[src/rtl/csr_wr_arbiter.sv]
// csr_wr_arbiter: round-robin arbiter and single write port for one shared,
// bit-enabled control register (masked WRITE/SET/CLR/TOG per requester).
module csr_wr_arbiter #(
    parameter int unsigned          REG_WIDTH       = 32,
    parameter int unsigned          NREQ            = 4,
    parameter logic [REG_WIDTH-1:0] REG_RESET_VALUE = '0,
    localparam int unsigned         ID_WIDTH        = $clog2(NREQ)
) (
    input  logic                      clk,
    input  logic                      resetn,
    input  logic [NREQ-1:0]           req_valid,
    input  logic [2*NREQ-1:0]         req_op,
    input  logic [REG_WIDTH*NREQ-1:0] req_mask,
    input  logic [REG_WIDTH*NREQ-1:0] req_data,
    output logic [NREQ-1:0]           req_ready,
    input  logic                      hold,
    output logic [REG_WIDTH-1:0]      q,
    output logic                      upd_valid,
    output logic [ID_WIDTH-1:0]       upd_id,
    output logic [REG_WIDTH-1:0]      upd_changed
);

    typedef enum logic [1:0] {
        OP_WRITE = 2'b00,
        OP_SET   = 2'b01,
        OP_CLR   = 2'b10,
        OP_TOG   = 2'b11
    } op_e;

    logic [ID_WIDTH-1:0]  ptr_q, ptr_d;
    logic [REG_WIDTH-1:0] q_q, q_d;
    logic                 upd_valid_q;
    logic [ID_WIDTH-1:0]  upd_id_q;
    logic [REG_WIDTH-1:0] upd_changed_q;

    logic                 gnt_c;
    logic [ID_WIDTH-1:0]  gnt_id_c;
    logic [ID_WIDTH-1:0]  cand_c;
    op_e                  op_sel_c;
    logic [REG_WIDTH-1:0] mask_sel_c;
    logic [REG_WIDTH-1:0] data_sel_c;

    // Round-robin search starting at ptr; grant depends only on valid, hold, reset and ptr.
    always_comb begin
        gnt_c    = 1'b0;
        gnt_id_c = '0;
        cand_c   = '0;
        for (int unsigned k = 0; k < NREQ; k++) begin
            cand_c = ID_WIDTH'((32'(ptr_q) + k) % NREQ);
            if (!gnt_c && req_valid[cand_c]) begin
                gnt_c    = 1'b1;
                gnt_id_c = cand_c;
            end
        end
        if (!resetn || hold) begin
            gnt_c = 1'b0;
        end
        req_ready = '0;
        if (gnt_c) begin
            req_ready[gnt_id_c] = 1'b1;
        end
    end

    // Next register value and pointer for the granted requester.
    always_comb begin
        op_sel_c   = op_e'(req_op[2*gnt_id_c +: 2]);
        mask_sel_c = req_mask[REG_WIDTH*gnt_id_c +: REG_WIDTH];
        data_sel_c = req_data[REG_WIDTH*gnt_id_c +: REG_WIDTH];
        q_d        = q_q;
        ptr_d      = ptr_q;
        if (gnt_c) begin
            unique case (op_sel_c)
                OP_WRITE: q_d = (q_q & ~mask_sel_c) | (data_sel_c & mask_sel_c);
                OP_SET:   q_d = q_q | mask_sel_c;
                OP_CLR:   q_d = q_q & ~mask_sel_c;
                OP_TOG:   q_d = q_q ^ mask_sel_c;
                default:  q_d = q_q;
            endcase
            ptr_d = (32'(gnt_id_c) == NREQ - 1) ? '0 : gnt_id_c + ID_WIDTH'(1);
        end
    end

    always_ff @(posedge clk or negedge resetn) begin
        if (!resetn) begin
            q_q           <= REG_RESET_VALUE;
            ptr_q         <= '0;
            upd_valid_q   <= 1'b0;
            upd_id_q      <= '0;
            upd_changed_q <= '0;
        end else begin
            upd_valid_q <= gnt_c;
            if (gnt_c) begin
                q_q           <= q_d;
                ptr_q         <= ptr_d;
                upd_id_q      <= gnt_id_c;
                upd_changed_q <= q_q ^ q_d;
            end
        end
    end

    assign q           = q_q;
    assign upd_valid   = upd_valid_q;
    assign upd_id      = upd_id_q;
    assign upd_changed = upd_changed_q;

endmodule

[config.mk]
export PLATFORM = asap7
export DESIGN_NAME = csr_wr_arbiter
export DESIGN_NICKNAME = d
export VERILOG_FILES = /design/src/rtl/csr_wr_arbiter.sv
export SDC_FILE = /design/constraint.sdc
export NUM_CORES = 1
export LEC_CHECK = 0
export BUFFER_PORTS_ARGS = -buffer_cell BUFx2_ASAP7_75t_R
export CORE_ASPECT_RATIO = 1.75
export CORE_MARGIN = 1.5
export CORE_UTILIZATION = 48
export CORNER = TC
export DETAILED_ROUTE_END_ITERATION = 7
export PLACE_DENSITY = 0.9
export SLEW_MARGIN = 20
export SYNTH_ARGS = -nofsm -noshare
export SYNTH_HDL_FRONTEND = slang
export SYNTH_SLANG_ARGS = --single-unit
[constraint.sdc]
# times in ps, capacitances in fF
create_clock -name clk -period 390 [get_ports clk]
set_input_delay 97.5 -clock clk [delete_from_list [all_inputs] [get_ports clk]]
set_output_delay 97.5 -clock clk [all_outputs]
set_load 5 [all_outputs]
# Word-level counts from Yosys, hierarchy flattened
# Cells that the tools add are included.
# op_classes
n_addsub	4
magnitude_cmp	6
n_eq_ne	4
shift	3
muxes	23
n_bitwise	7
reduce_logical	10
# op_table
op	n
128-bit by 8-bit variable part select with 32-bit output	2
32-bit case mux with 4 select lines	1
32-bit bitwise AND	2
32-bit bitwise OR	2
32-bit XOR	2
32-bit 2-to-1 mux	1
32-bit inverter	1
2-bit by 3-bit less-than comparator with 1-bit output (second input constant)	5
1-bit 2-to-1 mux	10
2-bit 2-to-1 mux	5
1-bit binary-select mux with 2-bit select	4
8-bit by 4-bit variable part select with 2-bit output	1
2-bit == test (second input constant)	3
2-bit by 1-bit adder with 2-bit output (second input constant)	2
2-bit adder (second input constant)	2
1-bit logical AND	4
1-bit zero test	4
4-bit 2-to-1 mux	1
1-bit demux with 2-bit select	1
2-bit by 1-bit == test with 1-bit output (second input constant)	1
2-bit by 1-bit greater-or-equal comparator with 1-bit output (second input constant)	1
2-bit zero test	1
1-bit logical OR	1
# word_totals
register_bits	69
input_bits	271
word_cells	62

# Longest topological paths before layout
# Gate-level depths: netlist of run 1.
# logic_depth
word_depth	19
ltp_mapped	11
ltp_nobuf	7

# Least setup slack after synthesis of run 1
# Ideal clock, no wire load.
# synth_path
path_kind	input to output
from	input port req_valid[3]
to	output port req_ready[0]
arrival_ps	320.2
t_required_ps	292.5
setup_slack_ps	-27.7
path_stages	7
path_buffers	3
path_cell_list	INVx1 OA21x2 AO221x1 BUFx2 BUFx2 BUFx2 AND3x1
# synth_via
elab_chain_cells	17
elab_cells_between_ends	29
cone_classes	2 x order compare; 20 x mux; 7 x reduce/logical
# synth_rtl
element	line	source
start: declaration	11	input logic [NREQ-1:0] req_valid,
1-bit binary-select mux with 2-bit select	50	if (!gnt_c && req_valid[cand_c]) begin
1-bit 2-to-1 mux (implied by the code)	50	
1-bit 2-to-1 mux	50	
1-bit zero test	50	
1-bit logical AND	50	
1-bit 2-to-1 mux	50	
1-bit zero test	50	
1-bit logical AND	50	
1-bit 2-to-1 mux	50	
1-bit zero test	50	
1-bit logical AND	50	
2-bit 2-to-1 mux	50	
2-bit by 3-bit less-than comparator with 1-bit output (implied by the code) / 2-bit by 1-bit greater-or-equal comparator with 1-bit output (equally long branches)	60	req_ready[gnt_id_c] = 1'b1;
1-bit logical AND (implied by the code)	60	
1-bit 2-to-1 mux (implied by the code)	60	
1-bit demux with 2-bit select	60	
4-bit 2-to-1 mux (*)	59	if (gnt_c) begin
end: declaration	15	output logic [NREQ-1:0] req_ready,
# Every way passes the cells marked *; elsewhere a longest branch is shown, timed or not. The select of a mux whose other input is x is not followed.

# Worst setup path in the final report of run 1
# layout_path
from	register ptr_q[1]
to	output port req_ready[0]
# layout_via
elab_chain_cells	17
elab_cells_between_ends	32
cone_classes	3 x add/sub; 2 x order compare; 20 x mux; 7 x reduce/logical
# layout_rtl
element	line	source
start: declaration	30	logic [ID_WIDTH-1:0] ptr_q, ptr_d;
start signal: assignment	94	ptr_q <= ptr_d;
parallel branches: the longest is 16 deep, another holds 2-bit by 3-bit less-than comparator with 1-bit output	--	
4-bit 2-to-1 mux (*)	59	
# Every way passes the cells marked *. The select of a mux whose other input is x is not followed.

==> results of run 1 <==
-- worst max-delay path by stage --
stage | endpoint | slack, ps | startpoint
after floorplan | upd_changed[0] | -0.4 | req_valid[3]
after global placement | req_ready[0] | -30 | req_valid[0]
after detailed placement | upd_changed[11] | -34 | req_valid[0]
after CTS | req_ready[0] | -21 | ptr_q[1]
after global routing | req_ready[0] | -32 | ptr_q[1]
final | req_ready[0] | -26 | ptr_q[1]
-- worst max-delay path: cells and delay by family (launching register included) --
family	cells	cell delay [ps]
buffers and inverters	4	86
and+or+nand+nor	1	25
DFF	1	78
AOI/OAI and AO/OA	2	70
-- Yosys cell counts (2+ instances only) --
master	number	area (um2)
AO21x1	4	0.3499
BUFx2	115	8.384
NOR2x1	33	2.887
BUFx12f	4	1.050
BUFx6f	2	0.2916
OA22x2	32	4.666
NAND2x1	36	3.149
OA211x2	165	19.25
OA31x2	68	14.87
BUFx3	2	0.1750
AND4x1	33	3.368
AND3x1	134	11.72
OAI21x1	67	7.815
INVx1	75	3.281
AO221x1	34	4.957
AND2x2	68	5.949
OR4x1	33	3.368
DFFASRHQNx1	69	26.16
OA21x2	38	3.878
-- what timing repair did --
action / CTS / global route
hold buffers: 0 / 0
setup buffers: 19 / 21
pin swaps: 32 / 78
gates cloned: 8 / 17
endpoints found under the setup margin: 36 / 68
gates resized for setup: 51 / 69
-- cell type report --
cell class              instances  area share, %
repair buffers                496          26.88
clock inverters                 2        0.09241
well taps                     158          2.655
flip-flops and latches         69          15.07
inverters                      75          1.907
clock buffers                  14          1.327
tie cells                      69          1.739
multi-input cells             749          50.32
-- registers in the layout, summed over array words and instances (netlist names) --
signal,cells
upd_valid,1
ptr_q,2
upd_changed,32
upd_id,2
q,32
-- logic make-up after synthesis --
kind of cell / synth area share [%]
other: 0.03462
DFF: 20.70
xor gates and xnor gates: 0.1269
AOI/OAI and AO/OA: 44.31
buffers and inverters: 10.52
and+or+nand+nor: 24.30
-- where the power goes --
part	internal (W)	switching, W	total, W
combinational	0.000880	0.00102	0.00190
sequential	0.000350	0.0000451	0.000395
clock	0.000115	0.0000838	0.000199
-- metal layers --
metal  up-vias  part of all wire [%]  track usage, %
M1        4702                     -               -
M2        7044                    27           26.61
M3        1388                    51           29.36
M4         237                    16           6.085
M5           0                   5.9           5.023
M6           0                     0               0
M7           -                     0               0
-- metrics by stage --
step	instance area, um2	total power [W]
after floorplan	129.5	0.001653
after global placement	159.7	0.002006
after detailed placement	159.7	0.002030
after CTS	167.0	0.002328
after global routing	173.5	0.002553
final	173.5	0.002490
==> out/metrics.yaml, run 1 <==
status:
  outcome: "finished with violations"
  violations: "negative setup slack"
sta:
  finalWorstSetupSlack_ps: -26.27
  min_period_ps: 416.3
  setup_viol: 68
  max_slew.worst_pin.slew_ps: 156.8
  rsz0062_at_grt: "yes"
  setup_tns_ps: -829.0
  fin_crit_sh_pct: 106.7
  slew_headroom_pct: 51.01
  clock.fmax_mhz: 2402
  skew_ps: 2.851
  hold_viol: 0
  hold-worst-slack_ps: 58.33
  slew_viol_final: 0
drt:
  m2_length_um: 1278
  first_iter_violations: 364
  num_vias: 13370
  ant_nets: 0
  viasPerCell: 8.193
  drt_wl_total_um: 4725
  m3_length_um: 2397
  dr.pass1.iters: 4
  routedWlPerCell_um: 2.895
  m4_length_um: 772
  drcViolationCount: 0
logic_synthesis:
  avgSynthCellArea_um2: 0.1241
  synthArstFlopShare_pct: 100.0
  synth.ff_latch_count: 69
  synth_cells: 1018
  synth_cell_types: 25
  ys.flop_type: "DFFASRHQNx1"
  yosysWarnings: 1
  ys_seq_area_share_pct: 20.70
  synth_area_um2: 126.4
grt:
  grt_use_total_pct: 13.78
  grt-ovfl-total: 0
  grt_pass1_wl_um: 6480
  grt_pass1_vias: 11920
  grt_max_degree: 70
setup_path:
  worstSetupEndpointType: "output port"
  reg2regPathDepth: 11
  cpMaxStageDelayCell: "DFFASRHQNx1"
  rr_startpoint: "ptr_q[1]"
  cp-start-kind: "flip-flop"
  worstPathRequired_ps: 293
  cp_cell_sequence: "INVx1 > BUFx3 > AO21x1 > AO221x2 > BUFx12f > AND3x4 > BUFx6f"
  slowest_delay_ps: 78
  ff2ff_setup_slack_ps: -19
  worstReg2RegEnd: "upd_changed[0]"
  cp.arrival_ps: 319
  critPathKind: "flip-flop to output port"
  crit_fanout: 6
flow_run:
  cap_violations: 0
place:
  place_ws_ps: -33.82
  dp_hpwl_um: 3396
  dp_cells: 1555
  gp_congestion: 0.5847
  io_buffers: 341
clock_network:
  htree_levels: 3
  cts_sinks: 69
  cts_max_path_buffers: 2
  cts_tree: "built"
  clock_latency_ps: 55
  cts-root-buf: "BUFx8"
  clkTransAtPathRegs_ps: 16
  cts_made_buffers: 9
floorplan:
  initial_core_util_pct: 48.54
  row_count: 79
  die_h_um: 24.46
  ios: 342
  die_w_um: 15.26
  core_area_um2: 260.3
  die_area_um2: 373.4
cells_and_area:
  final_cell_mix: "340 x BUFx2, 165 x OA211x2, 132 x AND3x1"
  multiInputGateArea_um2: 87.33
  fillCellCount: 1280
  layout.nets: 1740
  seq_area_um2: 26.16
  final_common_cell: "BUFx2"
  area_delta_synth_final_pct: 37.35
  drive_gt1_share_pct: 60.79
  fin_cells: 1632
  antenna_cells: 0
  fin_util_pct: 66.67
hold_path:
  min_from: "upd_id[0]"
  holdPathStages: 1
  worst_hold_path.endpoint: "upd_id[0]"
  hold_class: "flip-flop to flip-flop"
power_and_ir_drop:
  p_leak_nw: 148.7
  p_per_area_nw_per_um2: 14350
  peakVddDrop_mv: 4.358
(Power assumes the default switching activity.)
==> run 2, diff against run 1 <==
Settings changed: ABC_CLOCK_PERIOD_IN_PS set to 390, SKIP_LAST_GASP set to 1.
==> out/metrics.yaml, run 2 (synthesized netlist as in run 1, its figures left out) <==
drt:
  first_iter_violations: 434
  num_vias: 13620
  viasPerCell: 8.261
  routedWlPerCell_um: 2.939
  m3_length_um: 2464
  drcViolationCount: 0
  m4_length_um: 781
  m2_length_um: 1318
  drt_wl_total_um: 4847
  dr.pass1.iters: 4
  ant_nets: 0
floorplan:
  die_w_um: 15.26
  initial_core_util_pct: 48.54
  core_area_um2: 260.3
  die_h_um: 24.46
  row_count: 79
  ios: 342
  die_area_um2: 373.4
cells_and_area:
  final_cell_mix: "339 x BUFx2, 165 x OA211x2, 132 x AND3x1"
  final_common_cell: "BUFx2"
  drive_gt1_share_pct: 61.23
  antenna_cells: 0
  fin_area_um2: 175.8
  layout.nets: 1757
  area_delta_synth_final_pct: 39.15
  fin_cells: 1649
clock_network:
  cts-root-buf: "BUFx8"
  hold_buffers: 0
  cts_max_path_buffers: 2
  htree_levels: 3
  clock_latency_ps: 56
  cts_sinks: 69
  clkTransAtPathRegs_ps: 16
  cts_made_buffers: 9
  cts_tree: "built"
grt:
  grt_pass1_wl_um: 6482
  grt-ovfl-total: 0
  grt_use_total_pct: 13.79
  grt_max_degree: 70
  grt_pass1_vias: 11920
place:
  dp_cells: 1555
  dp_hpwl_um: 3396
  io_buffers: 341
  place_area_um2: 159.7
  gp_congestion: 0.5847
power_and_ir_drop:
  p_per_area_nw_per_um2: 14550
  p_leak_nw: 151.5
  peakVddDrop_mv: 4.373
sta:
  finalWorstSetupSlack_ps: -29.50
  fin_crit_sh_pct: 107.6
  clock.fmax_mhz: 2384
  min_period_ps: 419.5
  max_slew.worst_pin.slew_ps: 179.2
  rsz0062_at_grt: "yes"
  setup_viol: 68
  slew_viol_final: 0
  skew_ps: 3.113
  hold_viol: 0
  slew_headroom_pct: 44.01
flow_run:
  cap_violations: 0
status:
  outcome: "finished with violations"
  violations: "negative setup slack"
setup_path:
  worstSetupEndpointType: "flip-flop"
  cp-start-kind: "flip-flop"
  crit_fanout: 8
  critPathKind: "flip-flop to flip-flop"
  cp.arrival_ps: 458
  worstPathRequired_ps: 428
hold_path:
  hold_class: "flip-flop to flip-flop"
[run 2: cell count changes in the layout (fill, tap and decap cells not counted), sizes merged]
cell,change
BUF,+17
[run 2: final timing paths]
| path | startpoint | to | slack [ps] | depth (start not counted) |
|---|---|---|---|---|
| worst max-delay path | ptr_q[1] | upd_changed[11] | -29 | 10 |
| worst min-delay path | upd_id[0] | upd_id[0] | 58 | 1 |
| worst max register to register | ptr_q[1] | upd_changed[11] | -29 | 10 |
| worst min register to register | upd_id[0] | upd_id[0] | 58 | 1 |
| max in group asynchronous | resetn | upd_id[0] | 257 | 2 |
| min in group asynchronous | resetn | q[2] | 73 | 2 |
[run 2: layout make-up]
cell class,instances,area [um2]
Timing Repair Buffer,513,48.93
Inverter,75,3.310
Tie cell,69,3.018
Clock inverter,2,0.1604
Clock buffer,14,2.304
Tap cell,158,4.607
Fill cell,1246,84.49
Sequential cell,69,26.16
Multi-Input combinational cell,749,87.33
[run 2: per-layer routing]
layer | vias up | part of all wire [%] | track usage (%)
M7 | - | 0 | 0
M6 | 0 | 0 | 0
M5 | 0 | 5.8 | 5.023
M4 | 236 | 16 | 6.032
M3 | 1436 | 51 | 29.40
M2 | 7214 | 27 | 26.66
M1 | 4736 | - | -
[run 2: timing repair]
action                     in CTS  in global routing
cloned                          8                 25
setup endpoints to repair      36                 68
setup buffers                  19                 30
gates resized for setup        49                 84
pin swaps                      26                 69
[run 2: stage by stage]
stage          utilization, %  hold slack, ps  setup WS, ps  power, W  TNS, ps
6_report                67.54           58.30        -29.50  0.002558    -1156
4_1_cts                 64.15           59.11        -21.09  0.002326   -137.8
3_5_place_dp            61.34           59.28        -33.82  0.002030    -1890
2_1_floorplan               -           55.07       -0.4029  0.001653   -10.11
3_3_place_gp            61.34           56.92        -29.94  0.002006    -1571
5_1_grt                 67.54           61.06        -31.57  0.002619    -1281
[run 2: power by group]
part | internal [W] | switching, W
combinational | 0.000925 | 0.00104
clock | 0.000115 | 0.0000853
sequential | 0.000350 | 0.0000453
total | 0.00139 | 0.00117
[run 2: worst max-delay path: stages (launching register included)]
cell and delay (ps):
DFFASRHQNx1 79, BUFx3 34, OA211x2 37, BUFx6f 22
BUFx6f 16, OA211x2 32, OAI21x1 36, BUFx4 48
AND4x1 42, OA211x2 31, AO221x1 19
==> run 3, diff against run 2 <==
Settings changed: SETUP_SLACK_MARGIN set to 30.0.
==> out/metrics.yaml, run 3 (synthesized netlist as in run 1, its figures left out) <==
drt:
  viasPerCell: 8.227
  drcViolationCount: 0
  dr.pass1.iters: 4
  first_iter_violations: 302
  num_vias: 13220
  drt_wl_total_um: 4428
  m3_length_um: 2145
  m2_length_um: 1264
  m4_length_um: 680
  ant_nets: 0
  routedWlPerCell_um: 2.755
cells_and_area:
  fillCellCount: 1307
  final_common_cell: "BUFx2"
  layout.nets: 1715
  area_delta_synth_final_pct: 33.14
  final_cell_mix: "339 x BUFx2, 165 x OA211x2, 128 x AND3x1"
  fin_util_pct: 64.62
  antenna_cells: 0
  drive_gt1_share_pct: 60.59
clock_network:
  clock_latency_ps: 55
  hold_buffers: 0
  cts_tree: "built"
  cts_sinks: 69
  cts-root-buf: "BUFx8"
  cts_max_path_buffers: 2
  clkTransAtPathRegs_ps: 16
  htree_levels: 3
  cts_made_buffers: 9
sta:
  rsz0062_at_grt: "yes"
  max_slew.worst_pin.slew_ps: 161.1
  fin_crit_sh_pct: 104.4
  clock.fmax_mhz: 2455
  skew_ps: 2.823
  min_period_ps: 407.3
  setup_viol: 65
  slew_headroom_pct: 49.65
  hold_viol: 0
  slew_viol_final: 0
  finalWorstSetupSlack_ps: -17.33
  hold-worst-slack_ps: 57.73
grt:
  grt_use_total_pct: 13.43
  grt-ovfl-total: 0
  grt_max_degree: 70
  grt_pass1_vias: 11810
  grt_pass1_wl_um: 6346
floorplan:
  ios: 342
  initial_core_util_pct: 48.54
  die_area_um2: 373.4
  core_area_um2: 260.3
  die_w_um: 15.26
  row_count: 79
  die_h_um: 24.46
setup_path:
  critPathKind: "flip-flop to flip-flop"
  ff2ff_setup_slack_ps: -17
  worstPathRequired_ps: 427
  worstReg2RegEnd: "upd_changed[29]"
  rr_startpoint: "ptr_q[1]"
  crit_fanout: 12
  startpoint: "ptr_q[1]"
  reg2regPathDepth: 11
  cp.arrival_ps: 444
  cp-start-kind: "flip-flop"
  worstSetupEndpointType: "flip-flop"
status:
  outcome: "finished with violations"
  violations: "negative setup slack"
hold_path:
  holdPathStages: 1
  worst_hold_path.endpoint: "upd_id[0]"
  min_from: "upd_id[0]"
  hold_class: "flip-flop to flip-flop"
place:
  io_buffers: 341
  place_ws_ps: -26.81
  dp_hpwl_um: 3311
  gp_congestion: 0.5918
flow_run:
  cap_violations: 0
power_and_ir_drop:
  peakVddDrop_mv: 3.745
  p_leak_nw: 138.9
  p_per_area_nw_per_um2: 14090
  finalPower_w: 0.002370
run 3: cell types whose count changed in the layout (fill, tap and decap cells not counted), moves of 3 or more:
cell     change
BUFx12f     -18
BUFx10       -3
AND3x1       -4
BUFx6f      -15
BUFx3        -5
run 3: critical path: stages (launching register included):
cell and delay (ps):
DFFASRHQNx1 67, BUFx3 30, AND2x2 22, OA21x2 25, AO221x2 41, BUFx6f 25, BUFx12f 20, OAI21x1 20
BUFx6f 34, AND4x1 45, OA211x2 33, AO221x1 19
run 3: worst max-delay path by stage:
stage	end	slack [ps]	cells past startpoint
after floorplan	upd_changed[14]	6	10
after global placement	req_ready[1]	-26	7
after detailed placement	req_ready[1]	-27	7
after CTS	req_ready[2]	-9	7
after global routing	req_ready[0]	-22	7
final	upd_changed[29]	-17	11
run 3: stage by stage:
step | cell area (um2) | cells | TNS, ps
floorplan | 130.4 | 1086 | 0
global placement | 159.9 | 1558 | -1210
detailed placement | 159.9 | 1558 | -1459
CTS | 165.7 | 1596 | -242.7
global route | 168.2 | 1607 | -1088
finish | 168.2 | 1607 | -593.7
run 3: per-layer routing:
layer,up-vias,GRT usage (%)
M7,-,0
M6,0,0
M5,2,6.314
M4,255,5.467
M3,1373,27.49
M2,6938,26.45
M1,4652,-
run 3: final cells by class:
type | instances | area (um2) | area share, %
Multi-Input combinational cell | 749 | 87.71 | 52.14
Timing Repair Buffer | 471 | 40.96 | 24.35
Sequential cell | 69 | 26.16 | 15.55
Tap cell | 158 | 4.607 | 2.739
Inverter | 75 | 3.324 | 1.976
Tie cell | 69 | 3.018 | 1.794
Clock buffer | 14 | 2.274 | 1.352
Clock inverter | 2 | 0.1750 | 0.1040
run 3: power breakdown:
group	total [W]	leakage (nW)	switching [W]	internal, W
logic	0.00178	124	0.000975	0.000803
clock network	0.000199	3.27	0.0000852	0.000114
registers	0.000393	11.7	0.0000426	0.000350
run 3: repair_timing:
| item | CTS | global route |
|---|---|---|
| setup endpoints to repair | 68 | 68 |
| pin swaps | 25 | 25 |
| resized for setup | 31 | 27 |
| setup buffers | 20 | 5 |
| gates cloned | 2 | 7 |
